--- config.mk ---
export PLATFORM = ihp-sg13g2
export DESIGN_NAME = rbm_vote_controller
export DESIGN_NICKNAME = d
export VERILOG_FILES = /design/src/rtl/rbm_vote_controller_pkg.sv /design/src/rtl/rbm_vote_argmax.sv /design/src/rtl/rbm_vote_controller.sv
export SDC_FILE = /design/constraint.sdc
export NUM_CORES = 1
export LEC_CHECK = 0
export BUFFER_PORTS_ARGS = -buffer_cell sg13g2_buf_2
export CAP_MARGIN = 15
export CORE_ASPECT_RATIO = 1.1
export CORE_MARGIN = 20
export CORE_UTILIZATION = 55
export DETAILED_ROUTE_END_ITERATION = 10
export PLACE_DENSITY = 0.73
export SYNTH_ARGS = -nofsm -noshare
export SYNTH_HDL_FRONTEND = slang
export SYNTH_SLANG_ARGS = --single-unit
--- constraint.sdc ---
create_clock -name clock_i -period 31.5 [get_ports clock_i]
set_input_delay 6.3 -clock clock_i [delete_from_list [all_inputs] [get_ports clock_i]]
set_output_delay 6.3 -clock clock_i [all_outputs]
set_load 0.02 [all_outputs]
--- src/rtl/rbm_vote_controller_pkg.sv ---
// rtl/rbm_vote_controller_pkg.sv - shared configuration for the RBM vote controller
// Purpose: default widths, FSM state encoding and the per-class packed-field accessor.
// Ports: none (package).
package rbm_vote_controller_pkg;

  localparam int OUT_DIM_DEF = 10;
  localparam int CNT_W_DEF   = 12;
  localparam int ITER_W_DEF  = 10;

  typedef enum logic [1:0] {
    ST_IDLE = 2'd0,
    ST_WAIT = 2'd1,
    ST_EVAL = 2'd2,
    ST_DONE = 2'd3
  } vote_state_e;

  // Low bit of class idx inside a packed vector of width-bit fields.
  function automatic int field_lo(input int idx, input int width);
    return idx * width;
  endfunction

endpackage

--- src/rtl/rbm_vote_argmax.sv ---
// rtl/rbm_vote_argmax.sv - combinational top-1/top-2 search over packed counters
// Purpose: find the largest counter (lowest index on ties) and the runner-up value.
// Ports:
//   counts_i     in  OUT_DIM*CNT_W  packed counters, class i at [i*CNT_W +: CNT_W]
//   max_idx_o    out IDX_W          index of the largest counter
//   max_val_o    out CNT_W          largest counter value
//   second_val_o out CNT_W          second largest value (equals max on a tie)
module rbm_vote_argmax
  import rbm_vote_controller_pkg::*;
#(
  parameter int OUT_DIM = OUT_DIM_DEF,
  parameter int CNT_W   = CNT_W_DEF,
  parameter int IDX_W   = $clog2(OUT_DIM)
) (
  input  logic [OUT_DIM*CNT_W-1:0] counts_i,
  output logic [IDX_W-1:0]         max_idx_o,
  output logic [CNT_W-1:0]         max_val_o,
  output logic [CNT_W-1:0]         second_val_o
);

  logic [CNT_W-1:0] val;

  always_comb begin
    max_idx_o    = '0;
    max_val_o    = counts_i[CNT_W-1:0];
    second_val_o = '0;
    val          = '0;
    for (int i = 1; i < OUT_DIM; i++) begin
      val = counts_i[field_lo(i, CNT_W) +: CNT_W];
      // Strict '>' keeps the lowest index on ties; a tied value then lands
      // in second_val so the lead becomes zero.
      if (val > max_val_o) begin
        second_val_o = max_val_o;
        max_val_o    = val;
        max_idx_o    = IDX_W'(i);
      end else if (val > second_val_o) begin
        second_val_o = val;
      end
    end
  end

endmodule

--- src/rtl/rbm_vote_controller.sv ---
// rtl/rbm_vote_controller.sv - iteration and vote controller for the RBM inference chain
// Purpose: rerun the hidden/classify layers, accumulate saturating per-class votes,
//          stop on iteration limit or on a programmable lead, report the winner.
// Ports:
//   clock_i        in  1              system clock
//   reset_i        in  1              synchronous active-high reset
//   start_i        in  1              run request, accepted in IDLE or DONE
//   iter_limit_i   in  ITER_W         iterations to run (0 runs once)
//   margin_i       in  CNT_W          early-stop lead (0 disables)
//   layer_reset_o  out 1              reset to both RBM layers
//   sample_valid_i in  1              classify-layer finish strobe
//   sample_i       in  OUT_DIM        classify bits, bit i = class i
//   counts_o       out OUT_DIM*CNT_W  vote counters
//   winner_o       out IDX_W          registered argmax
//   iter_done_o    out ITER_W         completed iterations
//   busy_o         out 1              high in WAIT and EVAL
//   done_o         out 1              high in DONE
//   early_stop_o   out 1              run ended on margin
module rbm_vote_controller
  import rbm_vote_controller_pkg::*;
#(
  parameter int OUT_DIM = OUT_DIM_DEF,
  parameter int CNT_W   = CNT_W_DEF,
  parameter int ITER_W  = ITER_W_DEF,
  parameter int IDX_W   = $clog2(OUT_DIM)
) (
  input  logic                     clock_i,
  input  logic                     reset_i,
  input  logic                     start_i,
  input  logic [ITER_W-1:0]        iter_limit_i,
  input  logic [CNT_W-1:0]         margin_i,
  output logic                     layer_reset_o,
  input  logic                     sample_valid_i,
  input  logic [OUT_DIM-1:0]       sample_i,
  output logic [OUT_DIM*CNT_W-1:0] counts_o,
  output logic [IDX_W-1:0]         winner_o,
  output logic [ITER_W-1:0]        iter_done_o,
  output logic                     busy_o,
  output logic                     done_o,
  output logic                     early_stop_o
);

  vote_state_e              state_q, state_d;
  logic [ITER_W-1:0]        limit_q, limit_d;
  logic [CNT_W-1:0]         margin_q, margin_d;
  logic [OUT_DIM*CNT_W-1:0] counts_q, counts_d;
  logic [ITER_W-1:0]        iter_q, iter_d;
  logic [IDX_W-1:0]         winner_q, winner_d;
  logic                     early_q, early_d;

  logic [IDX_W-1:0] top_idx;
  logic [CNT_W-1:0] top_val;
  logic [CNT_W-1:0] second_val;
  logic [CNT_W-1:0] lead;

  rbm_vote_argmax #(
    .OUT_DIM (OUT_DIM),
    .CNT_W   (CNT_W),
    .IDX_W   (IDX_W)
  ) u_argmax (
    .counts_i     (counts_q),
    .max_idx_o    (top_idx),
    .max_val_o    (top_val),
    .second_val_o (second_val)
  );

  assign lead = top_val - second_val;

  always_ff @(posedge clock_i) begin
    if (reset_i) begin
      state_q  <= ST_IDLE;
      limit_q  <= '0;
      margin_q <= '0;
      counts_q <= '0;
      iter_q   <= '0;
      winner_q <= '0;
      early_q  <= 1'b0;
    end else begin
      state_q  <= state_d;
      limit_q  <= limit_d;
      margin_q <= margin_d;
      counts_q <= counts_d;
      iter_q   <= iter_d;
      winner_q <= winner_d;
      early_q  <= early_d;
    end
  end

  always_comb begin
    state_d       = state_q;
    limit_d       = limit_q;
    margin_d      = margin_q;
    counts_d      = counts_q;
    iter_d        = iter_q;
    winner_d      = winner_q;
    early_d       = early_q;
    layer_reset_o = 1'b1;

    case (state_q)
      ST_IDLE, ST_DONE: begin
        if (start_i) begin
          limit_d  = (iter_limit_i == '0) ? ITER_W'(1) : iter_limit_i;
          margin_d = margin_i;
          counts_d = '0;
          iter_d   = '0;
          winner_d = '0;
          early_d  = 1'b0;
          state_d  = ST_WAIT;
        end
      end
      ST_WAIT: begin
        layer_reset_o = 1'b0;
        if (sample_valid_i) begin
          for (int i = 0; i < OUT_DIM; i++) begin
            if (sample_i[i] && (counts_q[field_lo(i, CNT_W) +: CNT_W] != {CNT_W{1'b1}})) begin
              counts_d[field_lo(i, CNT_W) +: CNT_W] =
                counts_q[field_lo(i, CNT_W) +: CNT_W] + CNT_W'(1);
            end
          end
          iter_d  = iter_q + ITER_W'(1);
          state_d = ST_EVAL;
        end
      end
      ST_EVAL: begin
        winner_d = top_idx;
        // Reaching the limit wins over the margin so early_stop only flags
        // runs that genuinely ended ahead of schedule.
        if (iter_q == limit_q) begin
          state_d = ST_DONE;
        end else if ((margin_q != '0) && (lead >= margin_q)) begin
          early_d = 1'b1;
          state_d = ST_DONE;
        end else begin
          state_d = ST_WAIT;
        end
      end
      default: state_d = ST_IDLE;
    endcase
  end

  assign counts_o     = counts_q;
  assign winner_o     = winner_q;
  assign iter_done_o  = iter_q;
  assign busy_o       = (state_q == ST_WAIT) || (state_q == ST_EVAL);
  assign done_o       = (state_q == ST_DONE);
  assign early_stop_o = early_q;

endmodule

After elaboration in Yosys (flattened, before gate mapping) --
Index checks and enable logic that the tools add are counted.
Cells by class: add/sub/neg operators 12, order comparisons 19, eq/ne operators 28, multiplexer cells 65, reduce and logical (&&, ||, !) cells 33
Operators by type and width (number):
- $mux W12 | 37
- $mux W120 | 2
- $pmux W120 S2 | 1
- $gt A12 B12 Y1 | 17
- $add A12 B1 Y12 const B | 10
- $ne A12 B12 Y1 const B | 10
- $reduce_and A4 Y1 | 11
- $mux W10 | 3
- $ne A2 B2 Y1 const B | 14
- $pmux W10 S2 | 1
- $ge A12 B12 Y1 | 1
- $gt A12 B1 Y1 const B | 1
- $mux W2 | 6
- $mux W3 | 4
- $mux W4 | 3
- $reduce_bool A12 Y1 | 1
- $sub A12 B12 Y12 | 1
- $logic_and A1 B1 Y1 | 11
- $add A10 B1 Y10 const B | 1
- $eq A10 B10 Y1 | 1
- $logic_not A10 Y1 | 1
- $pmux W4 S2 | 1
- $pmux W2 S3 | 1
- $reduce_and A2 Y1 | 3
- 9 further kinds | 15
Storage, ports and cells: bits in registers 159, output and inout bits 138

Depth between registers and ports, before layout --
Gate-level depths: netlist of the first run.
word-level depth 33, mapped depth 104

Modules after synthesis --
Synthesis of the first run repeated with hierarchy kept, for this count alone.
Unflattened totals: cell total of the unflattened synthesis 3622, area, all modules 43471.1 um2
By module, submodules not included:
- rbm_vote_argmax | times used 1, cells each 2524, area each 26973.6 um2, sequential area each 0.0 um2
- rbm_vote_controller | times used 1, cells each 1098, area each 16497.5 um2, sequential area each 7789.2 um2

Least setup slack after synthesis of the first run --
OpenSTA, ideal clock, no wires.
path kind register -> register, start point register counts_q[23], in the netlist counts_o[23], end point register early_q, in the netlist early_stop_o, library setup time 0.127 ns, arrival time 10.825 ns, path slack 20.547 ns, stages on the path, launching flop included 100, buffers on the path 29, clock period less this slack 10.953 ns, cells stage by stage dfrbpq_1 > buf_8 > xor2_1 > nor4_2 > nand2_2 > or4_1 > buf_4 > buf_8 > a221oi_1 > or3_1 > nand4_1 > a21oi_2 > a21o_1 > buf_2 > a221oi_1 > buf_4 > a221oi_1 > o21ai_1 > [64 not listed] > buf_2 > nand4_1 > o21ai_1 > a21o_2 > buf_8 > nand3_1 > a21oi_1 > o21ai_1 > a21oi_2 > o21ai_1 > a21oi_2 > o21ai_1 > a221oi_1 > xnor2_1 > and2_2 > nand3b_1 > nand3b_1 > a22oi_1
Between the ends: word-level cells in the longest chain between the ends 32, elaborated cells between the ends (all ways) 50
Ends and longest elaborated chain:
- start, declared | line rbm_vote_controller.sv:46 | logic [OUT_DIM*CNT_W-1:0] counts_q, counts_d;
- start signal, assigned | line rbm_vote_controller.sv:82 | counts_q <= counts_d;
- $gt A12 B1 Y1 | line rbm_vote_argmax.sv:36 | end else if (val > second_val_o) begin
- $mux W12 | line rbm_vote_argmax.sv:36
- $mux W12 | line rbm_vote_argmax.sv:32 | if (val > max_val_o) begin
- $gt A12 B12 Y1 | line rbm_vote_argmax.sv:36
- $mux W12 | line rbm_vote_argmax.sv:36
- $mux W12 | line rbm_vote_argmax.sv:32
- $gt A12 B12 Y1 | line rbm_vote_argmax.sv:36
- $mux W12 | line rbm_vote_argmax.sv:36
- [16 not listed]
- $gt A12 B12 Y1 | line rbm_vote_argmax.sv:36
- $mux W12 | line rbm_vote_argmax.sv:36
- $mux W12 | line rbm_vote_argmax.sv:32
- $sub A12 B12 Y12 (*) | line rbm_vote_controller.sv:67 | assign lead = top_val - second_val;
- $ge A12 B12 Y1 (*) | line rbm_vote_controller.sv:130 | end else if ((margin_q != '0) && (lead >= margin_q)) begin
- $logic_and A1 B1 Y1 (*) | line rbm_vote_controller.sv:130
- $ne A2 B2 Y1 (no source line) (*)
- $reduce_and A4 Y1 (no source line) (*)
- end signal, assigned | line rbm_vote_controller.sv:85 | early_q <= early_d;
- end, declared | line rbm_vote_controller.sv:49 | logic early_q, early_d;
Mark *: on every way between the ends. The rest lies on a longest branch, timed or not. A chain may end at the register's enable or synchronous reset.

Worst setup path in the final report of the first run --
start point register counts_q[15], in the netlist counts_o[15], end point register early_q, in the netlist early_stop_o
Same word-level chain as after synthesis.

==> impl_metrics.tcl, run 1 <==
set metrics [dict create \
    cts_resized 0 \
    crit_start "counts_o[15]" \
    drc 0 \
    hold_viol 0 \
    crit_path_end "early_stop_o" \
    endpoint_kind "flip-flop" \
    start_util_pct 56.0 \
    maxCapViolCount 0 \
    regArea_sq_um 7790 \
    cts_root_buf "buf_16" \
    clock_latency_ns 0.31 \
    required_ns 31.68 \
    max_stage_delay_ns 0.45 \
    cp_num_cells 81 \
    yosysSeqAreaShare_pct 18.7 \
    timing.rr.end "early_stop_o" \
    r2r_cells 81 \
    crit_buf_inv 12 \
    status "finished, violations left" \
    gr-usage-metal3_pct 21.9 \
    ff2ff_setup_slack_ns 15.69 \
    failed_checks "fanout limit" \
    synth_top_area_share_pct 18.7 \
    vias 26700 \
    crit_fanout 8 \
    cpMostUsedCell "o21ai_1" \
    drt.antenna.violating_nets 0 \
    dr.first_iter.drc_count 2399 \
    port_buffers 173 \
    worst_slack_ns 15.69 \
    dieArea_sq_um 99300 \
    n_fill_cell 4288 \
    synth_area_sq_um 41600 \
    top_usage_layer "Metal2" \
    period_minus_slack_ns 15.81 \
    taps 0 \
    dr_wl_metal4_um 13300 \
    syn_to_final_growth_pct 4.97 \
    metal2Wirelength_um 52700 \
    ios 174 \
    clock_path_buffers 3 \
    drive_above_1_share_pct 7.59 \
    cp-start-kind "flip-flop" \
    drv_slew 0 \
    nets 3778 \
    instances_no_fill 3741 \
    gp_congestion 0.563 \
    hold_path.class "flip-flop to flip-flop" \
    viasPerCell 7.13 \
    pre_cts_slack_ns 16.30 \
    grt-ovfl-total 0 \
    dp_cells 3691 \
    dr.pass1.iters 5 \
    tns_ns 0 \
    ys_types 43 \
    cts_made_buffers 49 \
    multi_input_area_sq_um 28000 \
    synth_warnings 1 \
    hold_slack_ns 0.303 \
    die_h_um 329 \
    syn_inst 3551 \
    wirelength_um 114000 \
    grtUsageTotal_pct 14.6 \
    postCtsSetupRepairBufs 0 \
    final_cell_mix "nor2_1 (417), o21ai_1 (336), nand2_1 (332)" \
    ys_ff_latch 159 \
    chipWidth_um 302 \
    diodes 0 \
    dp_hpwl_um 93000 \
    antenna_found_initial 0 \
    grt_pass1_vias 24400 \
    worstMarginPinSlew_ns 0.585 \
    use_metal2_pct 35.8 \
    tritoncts "built" \
    final_common_cell "nor2_1" \
    fin_crit_sh_pct 50.2 \
    r2r_start "counts_o[15]" \
    grt_pass1_wl_um 172000 \
    wl_per_cell_um 30.5 \
    rsz0062_at_grt "no" \
    path_delay_family "compound AO/OA/AOI/OAI gates" \
    synth_top_flop_cell "dfrbpq_1" \
    cts.sinks 159 \
    metal4_usage_pct 2.10 \
    dr_wl_metal3_um 47500 \
    core_area_sq_um 74300 \
    grt_max_degree 17 \
    synth_top_cells_by_area "dfrbpq_1 (19%), o21ai_1 (7.3%), nor2_1 (7.3%)" \
    fanout_violations 1 \
    crit_path_top_delay_cell "a221oi_1" \
    rows 75 \
    setup.worst_path.class "flip-flop to flip-flop" \
    max_freq_mhz 63.2 \
    finalSetupViolCount 0 \
    synth.avg_cell_area_sq_um 11.7 \
    finalClockSkew_ns 0.0253 \
    postCtsHoldBufs 0 \
    yosys.area.top_type "dfrbpq_1" \
    max_slew_margin_pct 76.7 \
    htree_levels 5 \
    clkTransAtPathRegs_ns 0.02 \
    critPathArrivalTime_ns 15.99 \
]
-- worst min path at each step --
stage / cells past startpoint / startpoint / end / slack [ns]
floorplan: 2 / limit_q[1] / limit_q[1] / 0.29
global placement: 2 / limit_q[4] / limit_q[4] / 0.30
detailed placement: 2 / limit_q[1] / limit_q[1] / 0.30
CTS: 2 / limit_q[1] / limit_q[1] / 0.31
global route: 2 / limit_q[1] / limit_q[1] / 0.32
finish: 2 / limit_q[1] / limit_q[1] / 0.30
-- worst register-to-register path: cells and delay by family, from the launching register on --
kind | cells | stage delay [ns]
compound gates | 43 | 8.39
xor+xnor | 1 | 0.14
buf+inv | 12 | 2.45
flops | 1 | 0.23
mux | 7 | 1.36
simple gates | 18 | 3.10
-- metrics by stage --
stage / area, sq um / utilization [%]
2_1_floorplan: 42800 / -
3_3_place_gp: 41500 / 55.8
3_5_place_dp: 41500 / 55.8
4_1_cts: 43700 / 58.8
5_1_grt: 43700 / 58.8
6_report: 43700 / 58.8
-- layer usage --
layer   part of all wire, %  vias to the layer above
Metal4                   12                       85
Metal3                   42                     1858
Metal2                   46                    12300
Metal5                 0.54                        -
Metal1                    -                    12500
-- cell type report --
cell class | count | share of cell area [%]
clock inverters | 1 | 0.0125
inverters | 198 | 2.48
clock buffers | 49 | 5.09
tie cells | 159 | 2.64
repair buffers | 435 | 7.94
multi-input cells | 2740 | 64.0
flip-flops and latches | 159 | 17.8
-- cells by family (layout without fill, tap and decap cells) --
group                  count (synthesis)  after routing  synth area share [%]
AO/OA/AOI/OAI                        963            963                  23.9
XOR/XNOR                             176            176                  6.14
buffers and inverters                651            683                  14.1
flip-flops                           159            159                  18.7
multiplexers                         161            161                  7.07
other                                  1            159                0.0174
AND/OR/NAND/NOR                     1440           1440                  30.1
-- registers in the layout, indices dropped and copies added, names as in the netlist --
| signal | cells |
|---|---|
| state_q | 2 |
| margin_q | 12 |
| early_stop_o | 1 |
| winner_o | 4 |
| limit_q | 10 |
| counts_o | 120 |
| iter_done_o | 10 |
-- cells in the mapped netlist (2+ instances only) --
master,count
or3_1,21
nor4_2,6
nand2_1,332
a21oi_1,316
nor3_2,5
nand2_2,5
xnor2_1,153
nand4_1,59
buf_8,51
nand3_1,123
a21oi_2,25
and3_1,28
dfrbpq_1,159
nor2_2,9
nor2b_1,34
a221oi_1,103
and4_1,15
nand3b_1,35
a21o_1,96
inv_1,194
nor4_1,42
nor2b_2,2
nor2_1,417
buf_4,57
inv_2,4
o21ai_1,336
or4_1,18
mux2_1,160
nand2b_1,55
xor2_1,23
and2_1,107
nor3_1,64
or2_1,60
a22oi_1,84
a21o_2,3
buf_1,232
buf_2,112
Power of run 1 is not shown: default switching activity piles up to over one toggle a cycle in this logic, so the estimate is an artifact.
==> run 2: changes to the inputs <==
--- a/config.mk
+++ b/config.mk
@@ -5,13 +5,14 @@
 export SDC_FILE = /design/constraint.sdc
 export NUM_CORES = 1
 export LEC_CHECK = 0
+export ABC_AREA = 1
 export BUFFER_PORTS_ARGS = -buffer_cell sg13g2_buf_2
 export CAP_MARGIN = 15
 export CORE_ASPECT_RATIO = 1.1
 export CORE_MARGIN = 20
 export CORE_UTILIZATION = 55
 export DETAILED_ROUTE_END_ITERATION = 10
-export PLACE_DENSITY = 0.73
+export PLACE_DENSITY = 0.74
 export SYNTH_ARGS = -nofsm -noshare
 export SYNTH_HDL_FRONTEND = slang
 export SYNTH_SLANG_ARGS = --single-unit
==> constraint.sdc (replaced) <==
create_clock -name clock_i -period 14.7 [get_ports clock_i]
set_input_delay 2.94 -clock clock_i [delete_from_list [all_inputs] [get_ports clock_i]]
set_output_delay 2.94 -clock clock_i [all_outputs]
set_load 0.02 [all_outputs]
==> run 2 against run 1 <==
Against the previous run: the run still ends with fanout limit unresolved; synthesized cell count fell by 8.6%; via count fell by 20%; setup slack got worse by 14 ns; maximum frequency rose by 17%; non-clock buffer count fell by 95; register-to-register slack got worse by 14 ns; utilization fell by 3.4 points; critical path type unchanged.
==> impl_metrics.tcl, run 2 <==
set metrics [dict create \
    ff2ff_setup_slack_ns 1.19 \
    grt_pass1_wl_um 131000 \
    cp_num_cells 123 \
    rows 71 \
    path_delay_family "simple AND/OR/NAND/NOR gates" \
    failed_checks "fanout limit" \
    ys_types 38 \
    r2r_cells 123 \
    dp_cells 3436 \
    fanout_violations 1 \
    yosys.area.top_type "dfrbpq_1" \
    crit_path_top_delay_cell "dfrbpq_1" \
    grt_max_degree 17 \
    timing.rr.end "state_q[1]" \
    synth_warnings 1 \
    gr-usage-metal3_pct 17.8 \
    diodes 0 \
    dr.pass1.iters 5 \
    dr.first_iter.drc_count 1511 \
    max_stage_delay_ns 0.30 \
    wl_per_cell_um 24.1 \
    synth.avg_cell_area_sq_um 11.6 \
    start_util_pct 56.2 \
    chipWidth_um 289 \
    final_cell_mix "nand2_1 (799), nand3_1 (324), nor2_1 (322)" \
    ys_ff_latch 159 \
    rsz0062_at_grt "no" \
    syn_inst 3247 \
    dp_hpwl_um 70300 \
    maxCapViolCount 0 \
    gp_congestion 0.537 \
    cp-start-kind "flip-flop" \
    grtUsageTotal_pct 12.0 \
    grt_pass1_vias 19500 \
    synth.most_common_cell "nand2_1" \
    instances_no_fill 3517 \
    metal4_usage_pct 0.933 \
    wirelength_um 84800 \
    drv_slew 0 \
    required_ns 14.96 \
    critPathArrivalTime_ns 13.77 \
    yosysSeqAreaShare_pct 20.8 \
    use_metal2_pct 31.0 \
    yosys-top-cells-count "nand2_1 (801), nand3_1 (324), nor2_1 (322)" \
    hold_path.class "flip-flop to flip-flop" \
    synth_top_flop_cell "dfrbpq_1" \
    crit_buf_inv 28 \
    crit_path_end "state_q[1]" \
    cpMostUsedCell "nand2_2" \
    tritoncts "built" \
    synth_top_area_share_pct 20.8 \
    clock_path_buffers 3 \
    syn_to_final_growth_pct -1.42 \
    vias 21300 \
    clock_latency_ns 0.39 \
    viasPerCell 6.06 \
    core_area_sq_um 66700 \
    grt-ovfl-total 0 \
    setup.worst_path.class "flip-flop to flip-flop" \
    worstMarginPinSlew_ns 0.608 \
    crit_fanout 8 \
    n_fill_cell 4098 \
    drive_above_1_share_pct 17.5 \
    largest_reg_flops 120 \
    die_h_um 314 \
    finalClockSkew_ns 0.00675 \
    cts_made_buffers 49 \
    postCtsHoldBufs 0 \
    hold_viol 0 \
    ios 174 \
    cts.sinks 159 \
    clkTransAtPathRegs_ns 0.03 \
    max_freq_mhz 74.0 \
    fin_crit_sh_pct 91.9 \
    synth_top_cells_by_area "dfrbpq_1 (21%), nand2_1 (15%), buf_8 (8.4%)" \
    endpoint_kind "flip-flop" \
    port_buffers 173 \
    status "finished, violations left" \
    htree_levels 5 \
    top_usage_layer "Metal2" \
    finalSetupViolCount 0 \
    final_common_cell "nand2_1" \
    cts_root_buf "buf_8" \
    period_minus_slack_ns 13.51 \
    drt.antenna.violating_nets 0 \
    drc 0 \
    nets 3554 \
    synth_area_sq_um 37500 \
    dieArea_sq_um 90800 \
    taps 0 \
    max_slew_margin_pct 75.7 \
    antenna_found_initial 0 \
    r2r_start "counts_o[20]" \
    crit_start "counts_o[20]" \
    tns_ns 0 \
]
[run 2: cell count changes in the layout (fill, tap and decap cells not counted), sizes merged, moves of 134 or more]
cell and change:
nand2 +632, nand3 +201, inv +184, mux2 -160
o21ai -134, a21oi -158
[run 2: metal layers]
metal / wire length, um / up-vias
Metal1: - / 10800
Metal2: 42500 / 9427
Metal3: 34600 / 1136
Metal4: 7610 / 8
Metal5: 56 / -
[run 2: worst min path at each step]
stage	slack, ns	from	depth (start not counted)	to
floorplan	0.28	limit_q[5]	2	limit_q[5]
global placement	0.30	limit_q[1]	2	limit_q[1]
detailed placement	0.30	early_stop_o	2	early_stop_o
CTS	0.30	early_stop_o	2	early_stop_o
global route	0.33	early_stop_o	2	early_stop_o
finish	0.30	early_stop_o	2	early_stop_o
[run 2: cells by family (layout without fill, tap and decap cells)]
kind of cell / Yosys count / in the layout / share of synthesized area (%)
XOR/XNOR: 47 / 47 / 1.82
flip-flops: 159 / 159 / 20.8
buffers and inverters: 660 / 772 / 22.7
other: 1 / 159 / 0.0193
AO/OA/AOI/OAI: 443 / 443 / 11.5
AND/OR/NAND/NOR: 1937 / 1937 / 43.2
[run 2: worst reg2reg max path, delay by kind of cell, from the launching register on]
family / cells / stage delay, ns
compound gates: 15 / 2.11
buf+inv: 28 / 4.05
flops: 1 / 0.30
simple gates: 80 / 6.92
[run 2: metrics by stage]
stage,setup slack [ns],cell area (sq um),hold slack (ns),utilization [%]
after floorplan,4.83,38700,0.279,-
after global placement,1.24,35200,0.295,52.8
after detailed placement,0.631,35200,0.295,52.8
after CTS,0.581,36700,0.303,55.0
after global routing,0.00347,37000,0.332,55.4
final,1.19,37000,0.304,55.4
[run 2: what timing repair did]
action	4_1_cts	5_1_grt
gates resized for setup	0	8
setup buffers	0	31
hold endpoints to repair	0	0
setup endpoints to repair	0	3
[run 2: layout make-up]
cell class                 instances  area, sq um  share of cell area, %
multi-input combinational       2427        21200                   57.4
sequential                       159         7790                   21.1
timing repair buffer             340         2820                   7.62
inverter                         382         2490                   6.73
clock buffer                      49         1500                   4.07
tie                              159         1150                   3.12
clock inverter                     1         5.44                 0.0147
Power of run 2 is left out for the same reason.
==> run 3: changes to the inputs <==
--- a/config.mk
+++ b/config.mk
@@ -12,7 +12,7 @@
 export CORE_MARGIN = 20
 export CORE_UTILIZATION = 55
 export DETAILED_ROUTE_END_ITERATION = 10
-export PLACE_DENSITY = 0.74
+export PLACE_DENSITY = 0.77
 export SYNTH_ARGS = -nofsm -noshare
 export SYNTH_HDL_FRONTEND = slang
 export SYNTH_SLANG_ARGS = --single-unit
==> constraint.sdc (replaced) <==
create_clock -name clock_i -period 12.3 [get_ports clock_i]
set_input_delay 2.46 -clock clock_i [delete_from_list [all_inputs] [get_ports clock_i]]
set_output_delay 2.46 -clock clock_i [all_outputs]
set_load 0.02 [all_outputs]
==> run 3 against run 2 <==
Against the previous run: the flow still finishes with violations (fanout limit); wire length is 2.4% lower; global-route usage is 0.49 points lower; cell count is 1.6% higher; critical endpoint unchanged; highest routed layer unchanged.
==> impl_metrics.tcl, run 3 (synthesis results as in run 2) <==
set metrics [dict create \
    wirelength_um 82800 \
    postCtsHoldBufs 0 \
    clock_path_buffers 3 \
    die_h_um 314 \
    period_minus_slack_ns 11.48 \
    fanout_violations 1 \
    n_fill_cell 4143 \
    htree_levels 5 \
    drv_slew 0 \
    cts_root_buf "buf_8" \
    max_slew_margin_pct 76.0 \
    drive_above_1_share_pct 18.5 \
    crit_fanout 8 \
    finish.utilization_pct 56.3 \
    cts_made_buffers 49 \
    diodes 0 \
    core_area_sq_um 66700 \
    start_util_pct 56.2 \
    grt_pass1_vias 19200 \
    dr.pass1.iters 6 \
    clock_latency_ns 0.38 \
    tritoncts "built" \
    maxCapViolCount 0 \
    dr.first_iter.drc_count 1409 \
    critPathArrivalTime_ns 11.74 \
    hold_slack_ns 0.300 \
    chipWidth_um 289 \
    cpMostUsedCell "nand2_2" \
    final_common_cell "nand2_1" \
    rows 71 \
    wl_per_cell_um 23.2 \
    grt_max_degree 17 \
    hold_viol 0 \
    taps 0 \
    dieArea_sq_um 90800 \
    dp_cells 3458 \
    setup.worst_path.class "flip-flop to flip-flop" \
    max_freq_mhz 87.1 \
    grt-ovfl-total 0 \
    instances_no_fill 3573 \
    nets 3610 \
    drc 0 \
    regArea_sq_um 7790 \
    status "finished, violations left" \
    ios 174 \
    fin_crit_sh_pct 93.3 \
    multi_input_area_sq_um 21300 \
    tns_ns 0 \
    endpoint_kind "flip-flop" \
    grt_pass1_wl_um 125000 \
    drt.antenna.violating_nets 0 \
    cts.sinks 159 \
    failed_checks "fanout limit" \
    port_buffers 173 \
    grtUsageTotal_pct 11.6 \
    viasPerCell 5.93 \
    antenna_found_initial 0 \
    largest_reg_flops 120 \
    dp_hpwl_um 67700 \
    required_ns 12.55 \
    clkTransAtPathRegs_ns 0.03 \
    max_stage_delay_ns 0.22 \
    crit_path_top_delay_cell "dfrbpq_1" \
    worstMarginPinSlew_ns 0.601 \
    vias 21200 \
    syn_to_final_growth_pct 0.135 \
    final_cell_mix "nand2_1 (799), nand3_1 (324), nor2_1 (322)" \
    finalSetupViolCount 0 \
    hold_path.class "flip-flop to flip-flop" \
    cp-start-kind "flip-flop" \
    gp_congestion 0.541 \
    finalClockSkew_ns 0.0103 \
]
run 3: cell count changes in the layout (fill, tap and decap cells not counted), moves of 3 or more:
cell,before,now
buf_1,155,172
buf_2,182,212
buf_4,3,9
buf_8,33,36
run 3: timing repair:
item,CTS,global route
hold endpoints to repair,0,0
setup buffers,0,66
gates resized for setup,0,39
endpoints found under the setup margin,0,4
run 3: worst paths after layout:
| kind | startpoint | endpoint | slack [ns] | cells past startpoint |
|---|---|---|---|---|
| max | counts_o[11] | state_q[1] | 0.82 | 126 |
| min | early_stop_o | early_stop_o | 0.30 | 2 |
| max reg2reg | counts_o[11] | state_q[1] | 0.82 | 126 |
| min reg2reg | early_stop_o | early_stop_o | 0.30 | 2 |
run 3: per-layer routing:
| layer | vias up | track usage, % | routed length (um) |
|---|---|---|---|
| Metal5 | - | 0 | 20 |
| Metal4 | 4 | 0.247 | 5980 |
| Metal3 | 786 | 17.7 | 34900 |
| Metal2 | 9532 | 29.5 | 42000 |
| Metal1 | 10900 | - | - |
run 3: stage by stage:
stage,setup WS [ns],area (sq um)
2_1_floorplan,2.43,38700
3_3_place_gp,0.310,35400
3_5_place_dp,0.0966,35400
4_1_cts,0.0603,37000
5_1_grt,-0.138,37600
6_report,0.819,37600
run 3: critical path, delay by kind of cell (launching register included):
kind                      cells  cell delay, ns
buffers and inverters        23            2.45
and+or+nand+nor              87            6.99
DFF                           1            0.22
AOI/OAI and AO/OA            15            1.53
xor gates and xnor gates      1            0.11
run 3: cell type report:
class | count | area share, %
Sequential cell | 159 | 20.7
Timing Repair Buffer | 396 | 8.98
Inverter | 382 | 6.63
Multi-Input combinational cell | 2427 | 56.6
Clock buffer | 49 | 4.00
Tie cell | 159 | 3.07
Clock inverter | 1 | 0.0145
Power of run 3 is left out for the same reason.
